File: config.mk
export PLATFORM = ihp-sg13g2
export DESIGN_NAME = eight_bit_sequencer
export DESIGN_NICKNAME = d
export VERILOG_FILES = /design/src/rtl/eight_bit_sequencer_pkg.sv /design/src/rtl/eight_bit_reg_file.sv /design/src/rtl/eight_bit_sequencer.sv
export SDC_FILE = /design/constraint.sdc
export NUM_CORES = 1
export LEC_CHECK = 0
export CAP_MARGIN = 15
export CELL_PAD_IN_SITES_DETAIL_PLACEMENT = 0
export CELL_PAD_IN_SITES_GLOBAL_PLACEMENT = 2
export CORE_AREA = 18 18 153 156
export DETAILED_ROUTE_END_ITERATION = 6
export DIE_AREA = 0 0 171 174
export DONT_BUFFER_PORTS = 1
export GPL_TIMING_DRIVEN = 1
export HOLD_SLACK_MARGIN = 0.06
export PLACE_DENSITY = 0.8
export SYNTH_ARGS = -nofsm -noshare
export SYNTH_HDL_FRONTEND = slang
export SYNTH_SLANG_ARGS = --single-unit
File: constraint.sdc
create_clock -name clk -period 1.4 [get_ports clk]
set_input_delay 0.14 -clock clk [delete_from_list [all_inputs] [get_ports clk]]
set_output_delay 0.14 -clock clk [all_outputs]
set_load 0.02 [all_outputs]
File: src/rtl/eight_bit_sequencer_pkg.sv
// Shared opcodes, instruction field positions and state encoding for the sequencer.
// SEQ_STEP_EN adds the STALL state used by single-step execution.
package eight_bit_sequencer_pkg;

  localparam int OP_MSB = 7;
  localparam int OP_LSB = 4;
  localparam int RD_MSB = 3;
  localparam int RD_LSB = 2;
  localparam int RS_MSB = 1;
  localparam int RS_LSB = 0;

  localparam logic [3:0] OPC_MOV  = 4'b1000;
  localparam logic [3:0] OPC_LDI  = 4'b1001;
  localparam logic [3:0] OPC_OUT  = 4'b1011;
  localparam logic [3:0] OPC_HALT = 4'b1111;

`ifdef SEQ_STEP_EN
  typedef enum logic [3:0] {
    S_IDLE,
    S_FETCH,
    S_DECODE,
    S_EXEC,
    S_WAIT_ALU,
    S_FETCH_IMM,
    S_WRITEBACK,
    S_HALT,
    S_STALL
  } state_t;
`else
  typedef enum logic [3:0] {
    S_IDLE,
    S_FETCH,
    S_DECODE,
    S_EXEC,
    S_WAIT_ALU,
    S_FETCH_IMM,
    S_WRITEBACK,
    S_HALT
  } state_t;
`endif

  function automatic logic [3:0] opc_f(input logic [7:0] ins);
    return ins[OP_MSB:OP_LSB];
  endfunction

  function automatic logic [1:0] rd_f(input logic [7:0] ins);
    return ins[RD_MSB:RD_LSB];
  endfunction

  function automatic logic [1:0] rs_f(input logic [7:0] ins);
    return ins[RS_MSB:RS_LSB];
  endfunction

  // Opcodes 0000-0111 are all dispatched to the external ALU.
  function automatic logic is_alu(input logic [3:0] op);
    return ~op[3];
  endfunction

endpackage

File: src/rtl/eight_bit_reg_file.sv
// 4 x 8 register file: two combinational read ports, one synchronous write port.
// Reads see the pre-write value during a same-cycle write.
module eight_bit_reg_file (
  input  logic       clk,
  input  logic       reset,
  input  logic       we,
  input  logic [1:0] waddr,
  input  logic [7:0] wdata,
  input  logic [1:0] raddr_a,
  output logic [7:0] rdata_a,
  input  logic [1:0] raddr_b,
  output logic [7:0] rdata_b
);

  logic [7:0] regs [4];

  // Clear on reset, otherwise write one entry when enabled.
  always_ff @(posedge clk) begin
    if (reset) begin
      for (int i = 0; i < 4; i++) regs[i] <= '0;
    end else if (we) begin
      regs[waddr] <= wdata;
    end
  end

  assign rdata_a = regs[raddr_a];
  assign rdata_b = regs[raddr_b];

endmodule

File: src/rtl/eight_bit_sequencer.sv
// Fetch/decode/execute sequencer for a 4-register 8-bit core with external ALU.
// Define SEQ_STEP_EN to add the step input and a STALL state after each instruction.
module eight_bit_sequencer
  import eight_bit_sequencer_pkg::*;
#(
  parameter logic [7:0] PC_START    = 8'h00,
  parameter int         ALU_TIMEOUT = 15
) (
  input  logic       clk,
  input  logic       reset,
  input  logic       start,
`ifdef SEQ_STEP_EN
  input  logic       step,
`endif
  output logic       imem_req,
  output logic [7:0] imem_addr,
  input  logic       imem_valid,
  input  logic [7:0] imem_data,
  output logic [3:0] alu_op,
  output logic [7:0] alu_a,
  output logic [7:0] alu_b,
  output logic       alu_start,
  input  logic       alu_done,
  input  logic [7:0] alu_result,
  output logic [7:0] out_data,
  output logic       out_valid,
  output logic       busy,
  output logic       halted,
  output logic       error
);

  localparam int TW = $clog2(ALU_TIMEOUT + 1);

  state_t        state;
  state_t        nxt;
  state_t        resume;
  logic [7:0]    pc;
  logic [7:0]    instr;
  logic [7:0]    wb_data;
  logic [TW-1:0] tcnt;
  logic          err_q;

  logic [3:0] op;
  logic [1:0] rd;
  logic [1:0] rs;
  logic [7:0] rdata_a;
  logic [7:0] rdata_b;
  logic       op_alu;
  logic       op_mov;
  logic       op_ldi;
  logic       op_out;
  logic       op_halt;
  logic       op_ill;
  logic       timeout;
  logic       alu_win;

  assign op      = opc_f(instr);
  assign rd      = rd_f(instr);
  assign rs      = rs_f(instr);
  assign op_alu  = is_alu(op);
  assign op_mov  = (op == OPC_MOV);
  assign op_ldi  = (op == OPC_LDI);
  assign op_out  = (op == OPC_OUT);
  assign op_halt = (op == OPC_HALT);
  assign op_ill  = ~(op_alu | op_mov | op_ldi | op_out | op_halt);
  assign timeout = (tcnt == TW'(ALU_TIMEOUT - 1));

`ifdef SEQ_STEP_EN
  assign resume = S_STALL;
`else
  assign resume = S_FETCH;
`endif

  eight_bit_reg_file u_rf (
    .clk     (clk),
    .reset   (reset),
    .we      (state == S_WRITEBACK),
    .waddr   (rd),
    .wdata   (wb_data),
    .raddr_a (rd),
    .rdata_a (rdata_a),
    .raddr_b (rs),
    .rdata_b (rdata_b)
  );

  // State register.
  always_ff @(posedge clk) begin
    if (reset) state <= S_IDLE;
    else       state <= nxt;
  end

  // Next-state selection.
  always_comb begin
    nxt = state;
    case (state)
      S_IDLE:      if (start) nxt = S_FETCH;
      S_FETCH:     if (imem_valid) nxt = S_DECODE;
      S_DECODE:    nxt = S_EXEC;
      S_EXEC: begin
        unique case (1'b1)
          op_alu:  nxt = S_WAIT_ALU;
          op_mov:  nxt = S_WRITEBACK;
          op_ldi:  nxt = S_FETCH_IMM;
          op_out:  nxt = resume;
          default: nxt = S_HALT;
        endcase
      end
      S_WAIT_ALU: begin
        if (alu_done)     nxt = S_WRITEBACK;
        else if (timeout) nxt = S_HALT;
      end
      S_FETCH_IMM: if (imem_valid) nxt = S_WRITEBACK;
      S_WRITEBACK: nxt = resume;
      S_HALT:      if (start) nxt = S_FETCH;
`ifdef SEQ_STEP_EN
      S_STALL:     if (step) nxt = S_FETCH;
`endif
      default:     nxt = S_IDLE;
    endcase
  end

  // PC, instruction, write-back data, ALU wait counter and sticky error.
  always_ff @(posedge clk) begin
    if (reset) begin
      pc      <= PC_START;
      instr   <= '0;
      wb_data <= '0;
      tcnt    <= '0;
      err_q   <= 1'b0;
    end else begin
      case (state)
        S_IDLE: begin
          if (start) pc <= PC_START;
        end
        S_HALT: begin
          if (start) begin
            pc    <= PC_START;
            err_q <= 1'b0;
          end
        end
        S_FETCH: begin
          if (imem_valid) begin
            instr <= imem_data;
            pc    <= pc + 8'd1;
          end
        end
        S_FETCH_IMM: begin
          if (imem_valid) begin
            wb_data <= imem_data;
            pc      <= pc + 8'd1;
          end
        end
        S_EXEC: begin
          tcnt <= '0;
          if (op_mov) wb_data <= rdata_b;
          if (op_ill) err_q <= 1'b1;
        end
        S_WAIT_ALU: begin
          if (alu_done)     wb_data <= alu_result;
          else if (timeout) err_q   <= 1'b1;
          else              tcnt    <= tcnt + TW'(1);
        end
        default: ;
      endcase
    end
  end

  // ALU operands are presented from launch through the wait.
  assign alu_win   = (state == S_WAIT_ALU) |
                     ((state == S_EXEC) & op_alu);
  assign alu_start = (state == S_EXEC) & op_alu;
  assign alu_op    = alu_win ? op      : 4'h0;
  assign alu_a     = alu_win ? rdata_a : 8'h00;
  assign alu_b     = alu_win ? rdata_b : 8'h00;

  assign imem_req  = (state == S_FETCH) | (state == S_FETCH_IMM);
  assign imem_addr = imem_req ? pc : 8'h00;

  assign out_valid = (state == S_EXEC) & op_out;
  assign out_data  = out_valid ? rdata_a : 8'h00;

  assign busy   = (state != S_IDLE) & (state != S_HALT);
  assign halted = (state == S_HALT);
  assign error  = err_q;

endmodule
File: ihp-sg13g2_excerpts/config.mk
# From ihp-sg13g2/config.mk (excerpt)
# A value set with ?= is a default, which the design's own settings replace.
export DONT_USE_CELLS += \
sg13g2_lgcp_1 \
sg13g2_sighold \
sg13g2_slgcp_1 \
sg13g2_dfrbp_2
export IO_PLACER_V ?= Metal2
export IO_PLACER_H ?= Metal3
export CORE_MARGIN ?= 17.5
export PLACE_DENSITY ?= 0.65
export MIN_ROUTING_LAYER    ?= Metal2
export MAX_ROUTING_LAYER    ?= Metal5
File: ihp-sg13g2_excerpts/tech.lef
# From ihp-sg13g2/lef/sg13g2_tech.lef (excerpt)
LAYER Metal2
  TYPE ROUTING ;
  DIRECTION VERTICAL ;
  PITCH 0.48 ;
  WIDTH 0.20 ;
END Metal2
LAYER Metal3
  TYPE ROUTING ;
  DIRECTION HORIZONTAL ;
  PITCH 0.42 ;
  WIDTH 0.20 ;
END Metal3
LAYER Metal4
  TYPE ROUTING ;
  DIRECTION VERTICAL ;
  PITCH 0.48 ;
  WIDTH 0.20 ;
END Metal4
LAYER Metal5
  TYPE ROUTING ;
  DIRECTION HORIZONTAL ;
  PITCH 0.42 ;
  WIDTH 0.20 ;
END Metal5
# From ihp-sg13g2/lef/sg13g2_stdcell.lef (excerpt)
SITE CoreSite
  CLASS CORE ;
  SIZE 0.48 BY 3.78 ;
END CoreSite
File: ihp-sg13g2_excerpts/setRC.tcl
# From ihp-sg13g2/setRC.tcl (excerpt)
# Resistance in kohm and capacitance in pF, per um of wire. Final timing uses extracted values instead.
set_layer_rc -layer Metal2 -resistance 2.53519E-03 -capacitance 1.69121E-04
set_layer_rc -layer Metal3 -resistance 1.54329E-03 -capacitance 1.82832E-04
set_layer_rc -layer Metal4 -resistance 6.31424E-04 -capacitance 1.66454E-04
set_layer_rc -layer Metal5 -resistance 6.84051E-04 -capacitance 8.57431E-05
set_wire_rc -signal -resistance 2.07259E-03 -capacitance 1.73072E-04
set_wire_rc -clock -resistance 2.48603E-03 -capacitance 1.44812E-04
File: ihp-sg13g2_excerpts/cells.lib
/* Parts of the Liberty data used for synthesis and timing (excerpt, values as in the source).
   Cells: for some kinds of gate, the type with the most total area after synthesis (run 1). Some
   cells of the worst setup path after synthesis (run 1) are included. Delay tables are given for
   some arcs of that path, cut to the rows and columns near its slews and loads. The other tables
   are samples, cut to their first index points. Everything else is left out. */
/* ihp-sg13g2/lib/sg13g2_stdcell_typ_1p20V_25C.lib */
library (sg13g2_stdcell_typ_1p20V_25C) {
  delay_model : table_lookup;
  capacitive_load_unit (1,pf);
  leakage_power_unit : "1pW";
  time_unit : "1ns";
  voltage_unit : "1V";
  nom_temperature : 25;
  nom_voltage : 1.2;
  operating_conditions (sg13g2_stdcell_typ_1p20V_25C) {
    process : 1;
    temperature : 25;
    voltage : 1.2;
  }
  lu_table_template (TIMING_DELAY_7x7ds1) {
    variable_1 : input_net_transition;
    variable_2 : total_output_net_capacitance;
  }
  power_lut_template (passive_POWER_7x1ds1) {
    variable_1 : input_transition_time;
  }
  cell (sg13g2_buf_4) {
    area : 14.5152;
    pin (X) {
      direction : "output";
      function : "A";
      max_capacitance : 1.2;
      timing () {
        related_pin : "A";
        timing_sense : positive_unate;
        timing_type : combinational;
        cell_rise (TIMING_DELAY_7x7ds1) {
          index_1 ("0.0186, 0.0966");
          index_2 ("0.001, 0.0936");
          values ( \
            "0.0708627, 0.146472", \
            "0.112562, 0.189354" \
          );
        }
        cell_fall (TIMING_DELAY_7x7ds1) {
          index_1 ("0.0186, 0.0966, 0.174");
          index_2 ("0.001, 0.0936, 0.156");
          values ( \
            "0.0624446, 0.126646, 0.162059", \
            "0.0998451, 0.165055, 0.200625", \
            "0.124525, 0.191821, 0.227359" \
          );
        }
      }
    }
    pin (A) {
      direction : "input";
      capacitance : 0.00370215;
      rise_capacitance : 0.0038592;
      fall_capacitance : 0.00354511;
    }
  }
  cell (sg13g2_buf_8) {
    area : 23.5872;
    pin (X) {
      direction : "output";
      function : "A";
      max_capacitance : 2.4;
      timing () {
        related_pin : "A";
        timing_sense : positive_unate;
        timing_type : combinational;
        cell_fall (TIMING_DELAY_7x7ds1) {
          index_1 ("0.0186, 0.0966");
          index_2 ("0.001, 0.1872");
          values ( \
            "0.0630408, 0.128584", \
            "0.100198, 0.166951" \
          );
        }
      }
    }
    pin (A) {
      direction : "input";
      capacitance : 0.00856578;
      rise_capacitance : 0.00870885;
      fall_capacitance : 0.00842272;
    }
  }
  cell (sg13g2_dfrbpq_1) {
    area : 48.9888;
    cell_leakage_power : 510.516;
    pin (Q) {
      direction : "output";
      function : "IQ";
      max_capacitance : 0.3;
      timing () {
        related_pin : "CLK";
        timing_sense : non_unate;
        timing_type : rising_edge;
        cell_rise (TIMING_DELAY_7x7ds1) {
          index_1 ("0.0186, 0.0966, 0.174");
          index_2 ("0.001, 0.0234");
          values ( \
            "0.156312, 0.221556", \
            "0.193883, 0.259702", \
            "0.219552, 0.28525" \
          );
        }
      }
    }
    pin (CLK) {
      direction : "input";
      capacitance : 0.00276968;
      rise_capacitance : 0.00296935;
      fall_capacitance : 0.00253673;
      internal_power () {
        rise_power (passive_POWER_7x1ds1) {
          index_1 ("0.0186, 0.0966");
          values ( \
            "0.0110468, 0.0106605" \
          );
        }
      }
    }
    pin (D) {
      direction : "input";
      capacitance : 0.00141962;
      rise_capacitance : 0.00140953;
      fall_capacitance : 0.00142972;
    }
    pin (RESET_B) {
      direction : "input";
      capacitance : 0.00508666;
      rise_capacitance : 0.00509659;
      fall_capacitance : 0.00507838;
    }
    ff (IQ,IQN) {
      clear : "RESET_B'";
      clocked_on : "CLK";
      next_state : "D";
    }
  }
  cell (sg13g2_mux4_1) {
    area : 38.1024;
    cell_leakage_power : 464.975;
    pin (X) {
      direction : "output";
      function : "(A0*(!S0*!S1))+(A1*(S0*!S1))+(A2*(!S0*S1))+(A3*(S0*S1))";
      max_capacitance : 0.3;
    }
    pin (A0) {
      direction : "input";
      capacitance : 0.0027824;
      rise_capacitance : 0.00282588;
      fall_capacitance : 0.00273892;
    }
    pin (A1) {
      direction : "input";
      capacitance : 0.00275974;
      rise_capacitance : 0.00280055;
      fall_capacitance : 0.00271894;
    }
    pin (A2) {
      direction : "input";
      capacitance : 0.00278105;
      rise_capacitance : 0.0028228;
      fall_capacitance : 0.0027393;
    }
    pin (A3) {
      direction : "input";
      capacitance : 0.00284281;
      rise_capacitance : 0.00288339;
      fall_capacitance : 0.00280222;
    }
    pin (S0) {
      direction : "input";
      capacitance : 0.00824878;
      rise_capacitance : 0.00983066;
      fall_capacitance : 0.0066669;
    }
    pin (S1) {
      direction : "input";
      capacitance : 0.00501805;
      rise_capacitance : 0.0050733;
      fall_capacitance : 0.0049628;
    }
  }
  cell (sg13g2_nand2_1) {
    area : 7.2576;
    cell_leakage_power : 81.2456;
    pin (Y) {
      direction : "output";
      function : "!(A*B)";
      max_capacitance : 0.3;
      timing () {
        related_pin : "B";
        timing_sense : negative_unate;
        timing_type : combinational;
        cell_fall (TIMING_DELAY_7x7ds1) {
          index_1 ("0.0186, 0.0966, 0.174");
          index_2 ("0.001, 0.0234");
          values ( \
            "0.0350609, 0.128175", \
            "0.0596944, 0.16506", \
            "0.0739712, 0.196359" \
          );
        }
      }
    }
    pin (A) {
      direction : "input";
      capacitance : 0.00288593;
      rise_capacitance : 0.00292764;
      fall_capacitance : 0.00284422;
    }
    pin (B) {
      direction : "input";
      capacitance : 0.00297812;
      rise_capacitance : 0.00309603;
      fall_capacitance : 0.0028602;
    }
  }
  cell (sg13g2_nor2b_1) {
    area : 9.072;
    pin (Y) {
      direction : "output";
      function : "!(A+!B_N)";
      max_capacitance : 0.3;
      timing () {
        related_pin : "A";
        timing_sense : negative_unate;
        timing_type : combinational;
        cell_rise (TIMING_DELAY_7x7ds1) {
          index_1 ("0.0186, 0.0966");
          index_2 ("0.001, 0.0234, 0.039");
          values ( \
            "0.035322, 0.168088, 0.258256", \
            "0.0582541, 0.20336, 0.293643" \
          );
        }
      }
    }
    pin (A) {
      direction : "input";
      capacitance : 0.00292348;
      rise_capacitance : 0.00299738;
      fall_capacitance : 0.00284958;
    }
    pin (B_N) {
      direction : "input";
      capacitance : 0.00226593;
      rise_capacitance : 0.00229613;
      fall_capacitance : 0.00223574;
    }
  }
}
; ---- Word-level counts from Yosys, hierarchy flattened
; Memory sizes are Yosys's and may differ from the RTL's. A register that Yosys moved wholly into a read port is not among the register bits.
; Cells that the tools add are included.
[totals]
out_inout_bits = 42
ram_bits = 32
n_memories = 1
register_bits = 33
[classes]
add_sub_neg = 2
mux = 39
eq_ne = 25
n_reduce_logical = 15
bitwise_logic = 10
[mem_list]
columns = name, words, width, read_ports, rd_clocked_by_memory_dff, write_ports, line_no
row1 = u_rf.regs, 4, 8, 2, 2, 4, eight_bit_reg_file.sv:15  ; logic [7:0] regs [4];
[op_table]
columns = op, count
row1 = 8-bit two-way mux, 10
row2 = 4-bit two-way mux, 8
row3 = 4-bit one-hot mux with 7 select lines, 1
row4 = 8-bit one-hot mux with 3 select lines, 1
row5 = 4-bit == test (second input constant), 5
row6 = 2-bit != test (second input constant), 9
row7 = 4-bit by 3-bit == test with 1-bit output (second input constant), 4
row8 = 8-bit one-hot mux with 2 select lines, 1
row9 = 3-bit one-hot mux with 4 select lines, 1
row10 = 1-bit two-way mux, 10
row11 = 2-bit two-way mux, 5
row12 = 8-bit by 1-bit adder with 8-bit output (second input constant), 1
row13 = 4-bit by 2-bit == test with 1-bit output (second input constant), 2
row14 = 4-bit one-hot mux with 2 select lines, 1
row15 = 4-bit AND reduction, 2
row16 = 8-bit OR reduction, 1
row17 = 1-bit OR, 6
row18 = 3-bit AND reduction, 2
row19 = 3-bit nonzero test, 2
row20 = 5-bit AND reduction, 1
row21 = 4-bit by 1-bit adder with 4-bit output (second input constant), 1
row22 = 4-bit by 1-bit == test with 1-bit output (second input constant), 1
row23 = 4-bit zero test, 1
row24 = 2-bit by 1-bit != test with 1-bit output (second input constant), 2
row25 = 9 further kinds, 13

; ---- Depth between registers and ports, before layout
; Gate-level depths: netlist (run 1).
[depth]
ltp_word = 7
ltp_mapped = 9
ltp_nobuf = 5

; ---- Cells and area by module
; Synthesis (run 1) repeated with hierarchy kept, for this count alone.
[hier_totals]
hier_cells = 421
hier_area_um2 = 7255.5
[modules_own_cells]
columns = mod, seq_area_each_um2, area_per_inst_um2, cells_each, n_inst
row1 = eight_bit_sequencer, 1567.6, 3873.5, 271, 1
row2 = eight_bit_reg_file, 1567.6, 3382.0, 150, 1

; ---- Least setup slack after synthesis (run 1)
; OpenSTA, ideal clock, no wires.
[synth_timing]
path_kind = register to output
startpoint = register state[1]
endpoint = output port alu_a[6]
stages_incl_launch_ff = 9
required_ns = 1.260
t_arrival_ns = 1.048
slack_ns = 0.212
path_buffers = 3
path_cell_list = dfrbpq_1 -> nor2b_2 -> buf_4 -> nand2_1 -> nor2_2 -> nor2_1 -> buf_4 -> buf_8 -> nor2b_1
[synth_via]
elab_chain_len = 4
elab_cells_between_ends = 5
[synth_rtl]
columns = element, line_no
row1 = from (decl), eight_bit_sequencer.sv:34  ; state_t state;
row2 = from (signal assigned), eight_bit_sequencer.sv:89  ; else state <= nxt;
row3 = 4-bit by 2-bit == test with 1-bit output, -
row4 = 1-bit bitwise AND, -
row5 = named net alu_start, eight_bit_sequencer.sv:22  ; output logic alu_start,
row6 = 1-bit OR, eight_bit_sequencer.sv:169  ; assign alu_win = (state == S_WAIT_ALU) |
row7 = 8-bit two-way mux, eight_bit_sequencer.sv:173  ; assign alu_a = alu_win ? rdata_a : 8'h00;
row8 = to (decl), eight_bit_sequencer.sv:20  ; output logic [7:0] alu_a,
; The timed path passes the listed nets, and every way through them passes these cells.

; ---- Worst setup path after layout (run 1)
[layout_timing]
startpoint = register state[1]
endpoint = output port alu_op[0]
[layout_via]
elab_chain_len = 4
elab_cells_between_ends = 5
[layout_rtl]
columns = element, line_no
row1 = 4-bit by 2-bit == test with 1-bit output, eight_bit_sequencer.sv:170  ; ((state == S_EXEC) & op_alu);
row2 = 1-bit bitwise AND, eight_bit_sequencer.sv:170
row3 = 1-bit OR (*), eight_bit_sequencer.sv:169
row4 = 4-bit two-way mux (*), eight_bit_sequencer.sv:172  ; assign alu_op = alu_win ? op : 4'h0;
row5 = to (decl), eight_bit_sequencer.sv:19  ; output logic [3:0] alu_op,
; Mark *: on every way between the ends. The rest lies on a longest branch, timed or not.

; ---- Use of the excerpt's cells after synthesis (run 1)
[synth_cells_by_type]
columns = lib_cell, count, area_um2
row1 = dfrbpq_1, 68, 3331.2
row2 = mux4_1, 16, 609.6
row3 = nand2_1, 68, 493.5
row4 = buf_8, 10, 235.9
row5 = nor2b_1, 23, 208.7
row6 = buf_4, 8, 116.1
row7 = other types (30), 268, 2508.7
row8 = total, 461, 7503.8

; ---- Worst setup path after synthesis (run 1), arc by arc
; OpenSTA, ideal clock, no wires.
[synth_path_start]
path_kind = register to output
launch_clk_at_ns = 0.0000
[synth_path_arcs]
columns = lib_cell, pins, edge_in_out, input_transition_ns, output_load_pF, cell_delay_ns, t_out_ns
row1 = dfrbpq_1, CLK->Q, rise->rise, 0.0000, 0.0170, 0.1939, 0.1939
row2 = nor2b_2, B_N->Y, rise->rise, 0.0786, 0.0039, 0.1163, 0.3102
row3 = buf_4, A->X, rise->rise, 0.0361, 0.0212, 0.0968, 0.4070
row4 = nand2_1, B->Y, rise->fall, 0.0390, 0.0168, 0.1096, 0.5166
row5 = nor2_2, B->Y, fall->rise, 0.1060, 0.0230, 0.1352, 0.6518
row6 = nor2_1, A->Y, rise->fall, 0.1208, 0.0036, 0.0650, 0.7168
row7 = buf_4, A->X, fall->fall, 0.0413, 0.0341, 0.0964, 0.8132
row8 = buf_8, A->X, fall->fall, 0.0410, 0.0285, 0.0835, 0.8966
row9 = nor2b_1, A->Y, fall->rise, 0.0269, 0.0200, 0.1515, 1.0481
[synth_capture]
t_arrival_ns = 1.0481
required_ns = 1.2600
slack_ns = 0.2119

==> results of run 1 <==
==> power breakdown <==
group / switching, mW / internal [mW]
logic: 0.665 / 0.553
registers: 0.0999 / 2.77
clock network: 0.595 / 0.886
total: 1.36 / 4.21
==> worst paths after layout <==
kind              cells past startpoint    startpoint    endpoint  slack (ps)
setup / recovery                      7      state[1]   alu_op[0]          60
hold reg to reg                       1         pc[7]       pc[7]         300
setup reg to reg                      7      instr[7]    state[2]          80
hold / removal                        4  imem_data[7]  wb_data[7]          80
==> layer usage <==
metal	share of wire (%)	global-route usage, %
Metal5	0	0
Metal4	3.0	0.104
Metal3	46	13.2
Metal2	51	18.2
==> flip-flops by register name, indices dropped and copies added, names as in the netlist, named ones only <==
name,cells
state,3
wb_data,8
pc,8
instr,8
error,1
u_rf.regs,32
tcnt,4
==> kinds of logic after synthesis <==
| kind of cell | Yosys count | share of synthesized area [%] |
|---|---|---|
| AO/OA/AOI/OAI | 94 | 12.1 |
| XOR/XNOR | 5 | 0.967 |
| multiplexers | 23 | 9.82 |
| buffers and inverters | 63 | 8.61 |
| flip-flops | 68 | 44.4 |
| other | 1 | 0.0967 |
| AND/OR/NAND/NOR | 207 | 24.1 |
==> cell type report <==
cell class | instances | area, um^2
inverters | 30 | 183
flip-flops and latches | 68 | 3340
multi-input cells | 329 | 3590
repair buffers | 101 | 1160
clock inverters | 12 | 65.3
fillers | 1074 | 9070
tie cells | 68 | 494
clock buffers | 17 | 392
==> placed cells by master (no fill, tap or decap), types with 5 or more instances in the layout <==
master,n
nor2b_2,15
o21ai_1,49
nor2_1,23
buf_2,19
nand2_2,9
mux2_1,7
and2_1,22
tiehi,68
dfrbpq_1,65
a21oi_1,24
nor3_1,12
mux4_1,16
a22oi_1,16
nand4_1,8
nor2b_1,10
dlygate4sd3_1,22
buf_8,26
buf_1,46
inv_1,39
xor2_1,5
nand2_1,67
nor2_2,9
buf_4,5
nand3_1,14
==> repair_timing <==
item | CTS | global route
setup buffers | 2 | 10
setup endpoints to repair | 30 | 32
cloned | 0 | 0
resized for setup | 8 | 30
hold buffers | 22 | 0
hold endpoints to repair | 35 | 0
pin swaps | 1 | 6
==> worst min-delay path: stages <==
cell	delay, ps
nor2_1	60
o21ai_1	70
nand3_1	50
a21oi_1	60
==> through the flow <==
step	TNS [ps]	setup WS, ps	hold WS (ps)
global placement	0	138	208
CTS	0	3.35	63.1
global route	-212	-23.8	69.1
finish	0	59.6	81.3
floorplan	0	212	221
detailed placement	0	122	210
==> results.yml, run 1 <==
outcome:
  outcome: "complete, but fails checks"
  violations: "fanout limit"
detailed_routing:
  wirelength_metal2_um: 8590
  firstDrtPassIters: 4
  vias: 3558
  routed_wire_length_per_instance_um: 27.2
  antenna_left: 0
  wirelength_um: 17000
  metal4RoutedLength_um: 516
  drc_errors: 0
  via_per_inst: 5.69
  drtIter0Drc: 150
  wl_metal3_um: 7890
synth:
  ys_seq_area_share_pct: 44.4
  synth_common_cells: "dfrbpq_1 (68), nand2_1 (68), o21ai_1 (49)"
  synthCells: 461
  synth.ff_latch_count: 68
  synth_top_area_share_pct: 44.4
  synth_area_per_cell_um2: 16.3
  synthTopCellsByArea: "dfrbpq_1 (44%), mux4_1 (8.1%), nand2_1 (6.6%)"
  netlist.top_cell.by_area: "dfrbpq_1"
  synth_flop_cell: "dfrbpq_1"
  yosys_warnings: 1
  syn_area_um2: 7500
  synthDistinctLibCells: 36
floorplanning:
  rows: 36
  n_tap_cell: 0
  chipHeight_um: 174
  die_x_um: 171
  core_region_area_um2: 18300
  initial_core_util_pct: 41.0
  ios: 63
  dieArea_um2: 29800
power:
  p_per_area_nw_per_um2: 604
  power_leakage_nw: 614
  vdd_drop_max_mv: 9.30
  power_mw: 5.57
clock_tree:
  numCtsBuffers: 17
  clk_latency_ps: 330
  clkTransAtPathRegs_ps: 30
  clockBufferDepth: 2
  cts_root_buf: "buf_4"
  cts_htree_levels: 4
  cts_sinks: 68
  cts_tree: "done"
global_routing:
  grt_usage_pct: 7.75
  grt_pass1_vias: 3673
  grt_pass1_wl_um: 25700
  antenna_found_initial: 0
  grt_max_degree: 25
  overflow: 0
timing:
  min_period_over_period_pct: 95.7
  fanout_violations: 1
  max_slew_margin_pct: 81.9
  fin_crit_ps: 1340
  worst_pin_slew_ps: 454
  finClkSkew_ps: 6.84
  hold_violations: 0
  maxSlewViolCount: 0
  rsz0062_at_grt: "true"
  report.final.setup_viol: 0
  fmax_ghz: 0.746
final_layout:
  num_antenna_cells: 0
  fin_nets: 636
  fin_util_pct: 50.4
  fin_cells: 625
  drive_gt1_share_pct: 15.2
  final_cell_area_um2: 9220
  area_delta_synth_final_pct: 22.9
flow_run:
  max_cap_violations: 0
placement:
  gp_congestion: 0.504
  numPlacedInstances: 558
  place_area_um2: 8080
  hpwl_um: 12600
  portBuffers: 0
worst_setup_path:
  cp_top_family: "simple AND/OR/NAND/NOR gates"
  endpoint_kind: "output port"
  cp.arrival_ps: 1200
  path_cells: "nor2b_2 -> nand2_2 -> nor2_2 -> nor2_2 -> buf_4 -> nor2_2 -> buf_2"
  critical-path-max-stage-delay_ps: 220
  path_class: "flip-flop to output port"
  cp-start-kind: "flip-flop"
  cp_common_cell: "nor2_2"
  worstPathRequired_ps: 1260
  slowest_stage: "dfrbpq_2"
  crit_fanout: 7
  cp_num_buf_inv: 2
min_path:
  hold_path.class: "input pin to flip-flop"
(Power assumes the default switching activity.)
==> run 2: changes to the inputs <==
clock period = 1.45 ns   (was 1.4 ns; I/O delays follow)
==> run 2 against run 1 <==
  * The run still ends with fanout limit unresolved
  * Worst hold slack worse by 8.6 ps
  * Non-clock buffer count down 1
  * Core utilization shrank 0.69 points
  * Clock skew decreased by 2.4 ps
  * Cell area is 1.4% lower
  * Count of clock-buffer cells in the layout did not move
  * Register-to-register slack improved by 100 ps
  * Setup slack gained 38 ps
  * Via count fell by 0.51%
  * Total power decreased by 3.4%
  * First-iteration DRC count is 48% higher
  * Final cell count down 0.16%
  * Critical endpoint is now alu_op[2]
  * Largest cell class unchanged
==> results.yml, run 2 (synthesis results as in run 1) <==
placement:
  gp_congestion: 0.491
  portBuffers: 0
  place_ws_ps: 105
  numPlacedInstances: 556
  place_area_um2: 8030
  hpwl_um: 12400
worst_setup_path:
  cp.arrival_ps: 1210
  crit_path_end: "alu_op[2]"
  r2r-end: "u_rf.regs[2][1]"
  cp_common_cell: "nor2_2"
  endpoint_kind: "output port"
  slowest_stage: "dfrbpq_2"
  reg2reg_slack_ps: 180
  rr_worst_depth: 9
  r2r_start: "state[0]"
  path_cells: "nor2b_2 -> nand2_2 -> nor2_2 -> nor2_2 -> buf_1 -> nor2_1 -> buf_2"
  worstPathRequired_ps: 1310
  path_class: "flip-flop to output port"
  crit_start: "state[1]"
  critical-path-max-stage-delay_ps: 200
  crit_fanout: 5
  cp-start-kind: "flip-flop"
floorplanning:
  chipHeight_um: 174
  dieArea_um2: 29800
  die_x_um: 171
  rows: 36
  core_region_area_um2: 18300
  n_tap_cell: 0
  ios: 63
  initial_core_util_pct: 41.0
clock_tree:
  numCtsBuffers: 17
  clk_latency_ps: 330
  cts_tree: "done"
  cts_root_buf: "buf_4"
  clockBufferDepth: 2
  cts_sinks: 68
  clkTransAtPathRegs_ps: 30
  cts_htree_levels: 4
detailed_routing:
  vias: 3540
  firstDrtPassIters: 5
  wirelength_um: 16800
  drtIter0Drc: 222
  via_per_inst: 5.67
  antenna_left: 0
  drc_errors: 0
  routed_wire_length_per_instance_um: 27.0
global_routing:
  grt_pass1_wl_um: 25600
  grtUsagemetal4_pct: 0.373
  grt_max_degree: 25
  grt_pass1_vias: 3688
  metal2_usage_pct: 18.0
  overflow: 0
  grt_usage_pct: 7.73
  busiest_layer: "Metal2"
  antenna_found_initial: 0
  metal3_usage_pct: 13.0
min_path:
  hold_path.class: "input pin to flip-flop"
timing:
  finClkSkew_ps: 4.41
  rsz0062_at_grt: "true"
  hold_violations: 0
  report.final.setup_viol: 0
  fin_crit_ps: 1350
  worst_pin_slew_ps: 451
  worst_slack_ps: 97.7
  maxSlewViolCount: 0
  setup_tns_ps: 0
  fmax_ghz: 0.739
  max_slew_margin_pct: 82.0
  holdWs_ps: 72.7
  min_period_over_period_pct: 93.3
  fanout_violations: 1
final_layout:
  final_cell_area_um2: 9090
  largest_register_ff_count: 32
  layout_common_cells: "tiehi (68), nand2_1 (67), dfrbpq_1 (65)"
  drive_gt1_share_pct: 13.5
  fin_nets: 635
  fin_cells: 624
  nFillCells: 1092
  num_antenna_cells: 0
  fin_util_pct: 49.7
  layout.cells.most_common: "tiehi"
  area_delta_synth_final_pct: 21.2
  top_register: "u_rf.regs"
outcome:
  outcome: "complete, but fails checks"
  violations: "fanout limit"
power:
  power_mw: 5.38
  vdd_drop_max_mv: 6.48
  p_per_area_nw_per_um2: 591
  power_leakage_nw: 613
flow_run:
  max_cap_violations: 0
[run 2: cell count changes in the layout (fill, tap and decap cells not counted), sizes merged]
cell	change
dlygate4sd3	-1
[run 2: routing by layer]
metal	share of wire [%]	routed length, um
Metal5	0	0
Metal4	3.5	590
Metal3	47	7860
Metal2	50	8380
[run 2: final cells by class]
type | count | area (um^2) | area share [%]
clock buffer | 17 | 392 | 4.31
clock inverter | 12 | 65.3 | 0.718
multi-input combinational | 329 | 3550 | 39.1
timing repair buffer | 100 | 1070 | 11.8
tie | 68 | 494 | 5.43
inverter | 30 | 181 | 2.00
sequential | 68 | 3340 | 36.7
[run 2: how the worst min path moves through the flow]
stage	startpoint	to	slack [ps]	depth (start not counted)
after CTS	imem_data[5]	wb_data[5]	60	4
after detailed placement	reset	wb_data[4]	220	1
after global placement	reset	instr[6]	220	1
after floorplan	start	error	230	1
after global routing	imem_data[5]	wb_data[5]	80	4
final	imem_data[5]	wb_data[5]	70	4
[run 2: critical path, delay by kind of cell (launching register included)]
family / cells / cell delay (ps)
DFF: 1 / 200
and+or+nand+nor: 5 / 460
buffers and inverters: 2 / 210
[run 2: power breakdown]
group | switching [mW] | internal (mW) | total (mW)
logic | 0.669 | 0.541 | 1.21
registers | 0.0789 | 2.67 | 2.75
clock network | 0.558 | 0.855 | 1.41
[run 2: repair_timing]
action | in CTS | in global routing
hold buffers | 21 | 0
setup buffers | 4 | 10
endpoints found under the hold margin | 36 | 0
endpoints found under the setup margin | 35 | 39
pin swaps | 3 | 5
gates resized for setup | 8 | 15
==> run 3: changes to the inputs <==
==> constraint.sdc (replaced) <==
create_clock -name clk -period 1.45 [get_ports clk]
set_input_delay 0.29 -clock clk [delete_from_list [all_inputs] [get_ports clk]]
set_output_delay 0.29 -clock clk [all_outputs]
set_load 0.02 [all_outputs]
==> run 3 against run 2 <==
  * The run ends with fanout limit, setup timing unresolved
  * Count of clock-buffer cells in the layout did not move
  * Register-to-register slack got worse by 70 ps
  * Sequential power barely moved
  * Global-route usage barely moved
  * Combinational power barely moved
  * Core utilization rose by 0.47 points
  * Worst hold slack improved by 0.93 ps
  * Total power barely moved
  * Critical path depth did not move
  * Wire length fell by 3.1%
  * Sequential share of layout area fell by 0.24 points
==> results.yml, run 3 (synthesis results as in run 1) <==
final_layout:
  largest_register_ff_count: 32
  drive_gt1_share_pct: 20.2
  seqCellArea_um2: 3350
  num_antenna_cells: 0
  top_register: "u_rf.regs"
  layout_common_cells: "tiehi (68), nand2_1 (67), dfrbpq_1 (60)"
  multi_input_area_um2: 3630
  layout.cells.most_common: "tiehi"
  fin_nets: 625
  area_delta_synth_final_pct: 22.3
  nFillCells: 1086
  fin_util_pct: 50.2
worst_setup_path:
  rr_worst_depth: 7
  reg2reg_slack_ps: 110
  r2r_start: "state[2]"
  cp-start-kind: "flip-flop"
  crit_fanout: 8
  worstPathRequired_ps: 1160
  r2r-end: "wb_data[3]"
  endpoint_kind: "output port"
  path_class: "flip-flop to output port"
  cp.arrival_ps: 1210
timing:
  max_slew_margin_pct: 83.4
  fin_crit_ps: 1500
  finClkSkew_ps: 4.49
  worst_pin_slew_ps: 417
  hold_violations: 0
  maxSlewViolCount: 0
  fanout_violations: 1
  report.final.setup_viol: 19
  fmax_ghz: 0.668
  min_period_over_period_pct: 103
  holdWs_ps: 73.7
  rsz0062_at_grt: "true"
  worst_slack_ps: -47.6
  setup_tns_ps: -450
global_routing:
  antenna_found_initial: 0
  grt_max_degree: 22
  grt_usage_pct: 7.69
  grt_pass1_wl_um: 25400
  overflow: 0
  grt_pass1_vias: 3651
flow_run:
  max_cap_violations: 0
clock_tree:
  cts_root_buf: "buf_4"
  numCtsBuffers: 17
  cts_tree: "done"
  clk_latency_ps: 340
  clockBufferDepth: 2
  cts_htree_levels: 4
  cts_sinks: 68
  clkTransAtPathRegs_ps: 30
power:
  power_leakage_nw: 613
  p_per_area_nw_per_um2: 585
  power_frac_comb_pct: 22.3
  pwr-share-seq_pct: 51.4
  internal-power_mw: 4.08
  power_frac_clock_pct: 26.3
  p_sw_share_pct: 24.0
  p_switching_mw: 1.29
  vdd_drop_max_mv: 5.35
placement:
  hpwl_um: 12200
  portBuffers: 0
  gp_congestion: 0.495
floorplanning:
  chipHeight_um: 174
  initial_core_util_pct: 41.0
  die_x_um: 171
  ios: 63
  dieArea_um2: 29800
  rows: 36
  core_region_area_um2: 18300
  n_tap_cell: 0
detailed_routing:
  wirelength_um: 16300
  firstDrtPassIters: 4
  via_per_inst: 5.74
  routed_wire_length_per_instance_um: 26.6
  drc_errors: 0
  drtIter0Drc: 177
  vias: 3524
  antenna_left: 0
min_path:
  worstHoldStart: "reset"
  hold_path.class: "input pin to flip-flop"
  min_to: "pc[7]"
  hold_path_depth: 3
outcome:
  outcome: "complete, but fails checks"
  violations: "fanout limit, setup timing"
==> run 3: cell count changes in the layout (fill, tap and decap cells not counted), sizes merged <==
cell and delta:
dlygate4sd3 -15, buf +5
==> run 3: cell type report <==
cell class	instances	share of cell area, %
tie cells	68	5.38
clock inverters	12	0.712
inverters	30	2.04
repair buffers	90	11.6
multi-input cells	329	39.5
flip-flops and latches	68	36.4
clock buffers	17	4.27
==> run 3: per-layer routing <==
| metal | wire length (um) | global-route usage [%] |
|---|---|---|
| Metal2 | 8320 | 18.3 |
| Metal3 | 7560 | 12.8 |
| Metal4 | 407 | 0.149 |
| Metal5 | 25 | 0 |
==> run 3: timing repair <==
action,CTS,global route
endpoints found under the setup margin,35,48
pin swaps,5,6
cloned,0,0
setup buffers,17,3
hold buffers,4,2
endpoints found under the hold margin,25,4
resized for setup,40,41
==> run 3: how the worst max path moves through the flow <==
stage | from | end | slack [ps] | cells after the start
5_1_grt | state[1] | alu_b[6] | -110 | 7
6_report | state[1] | alu_b[7] | -50 | 7
3_5_place_dp | state[2] | u_rf.regs[2][4] | 70 | 7
3_3_place_gp | state[2] | u_rf.regs[1][4] | 50 | 7
2_1_floorplan | state[1] | alu_a[6] | 110 | 8
4_1_cts | state[1] | alu_b[2] | -20 | 7
==> run 3: worst max-delay path: stages (launching register included) <==
cell and delay (ps):
dfrbpq_2 210, nor2b_2 120, nand2_2 80, nor2_2 80, nor2_2 90, buf_8 110
nor2b_1 60, buf_2 110
==> run 3: metrics by stage <==
step	worst slack, ps	cell area, um^2	cells	total power, mW
floorplan	112	7990	528	3.65
global placement	50.5	8040	556	3.79
detailed placement	67.2	8040	556	3.79
CTS	-20.5	8850	606	5.32
global route	-113	9180	614	5.62
finish	-47.6	9180	614	5.37
==> run 3: power by group through the flow <==
stage,Clock [mW],Sequential (mW),Combinational [mW]
2_1_floorplan,0,2.74,0.916
3_3_place_gp,0,2.78,1.01
3_5_place_dp,0,2.78,1.01
4_1_cts,1.45,2.76,1.11
5_1_grt,1.53,2.77,1.32
6_report,1.41,2.76,1.20
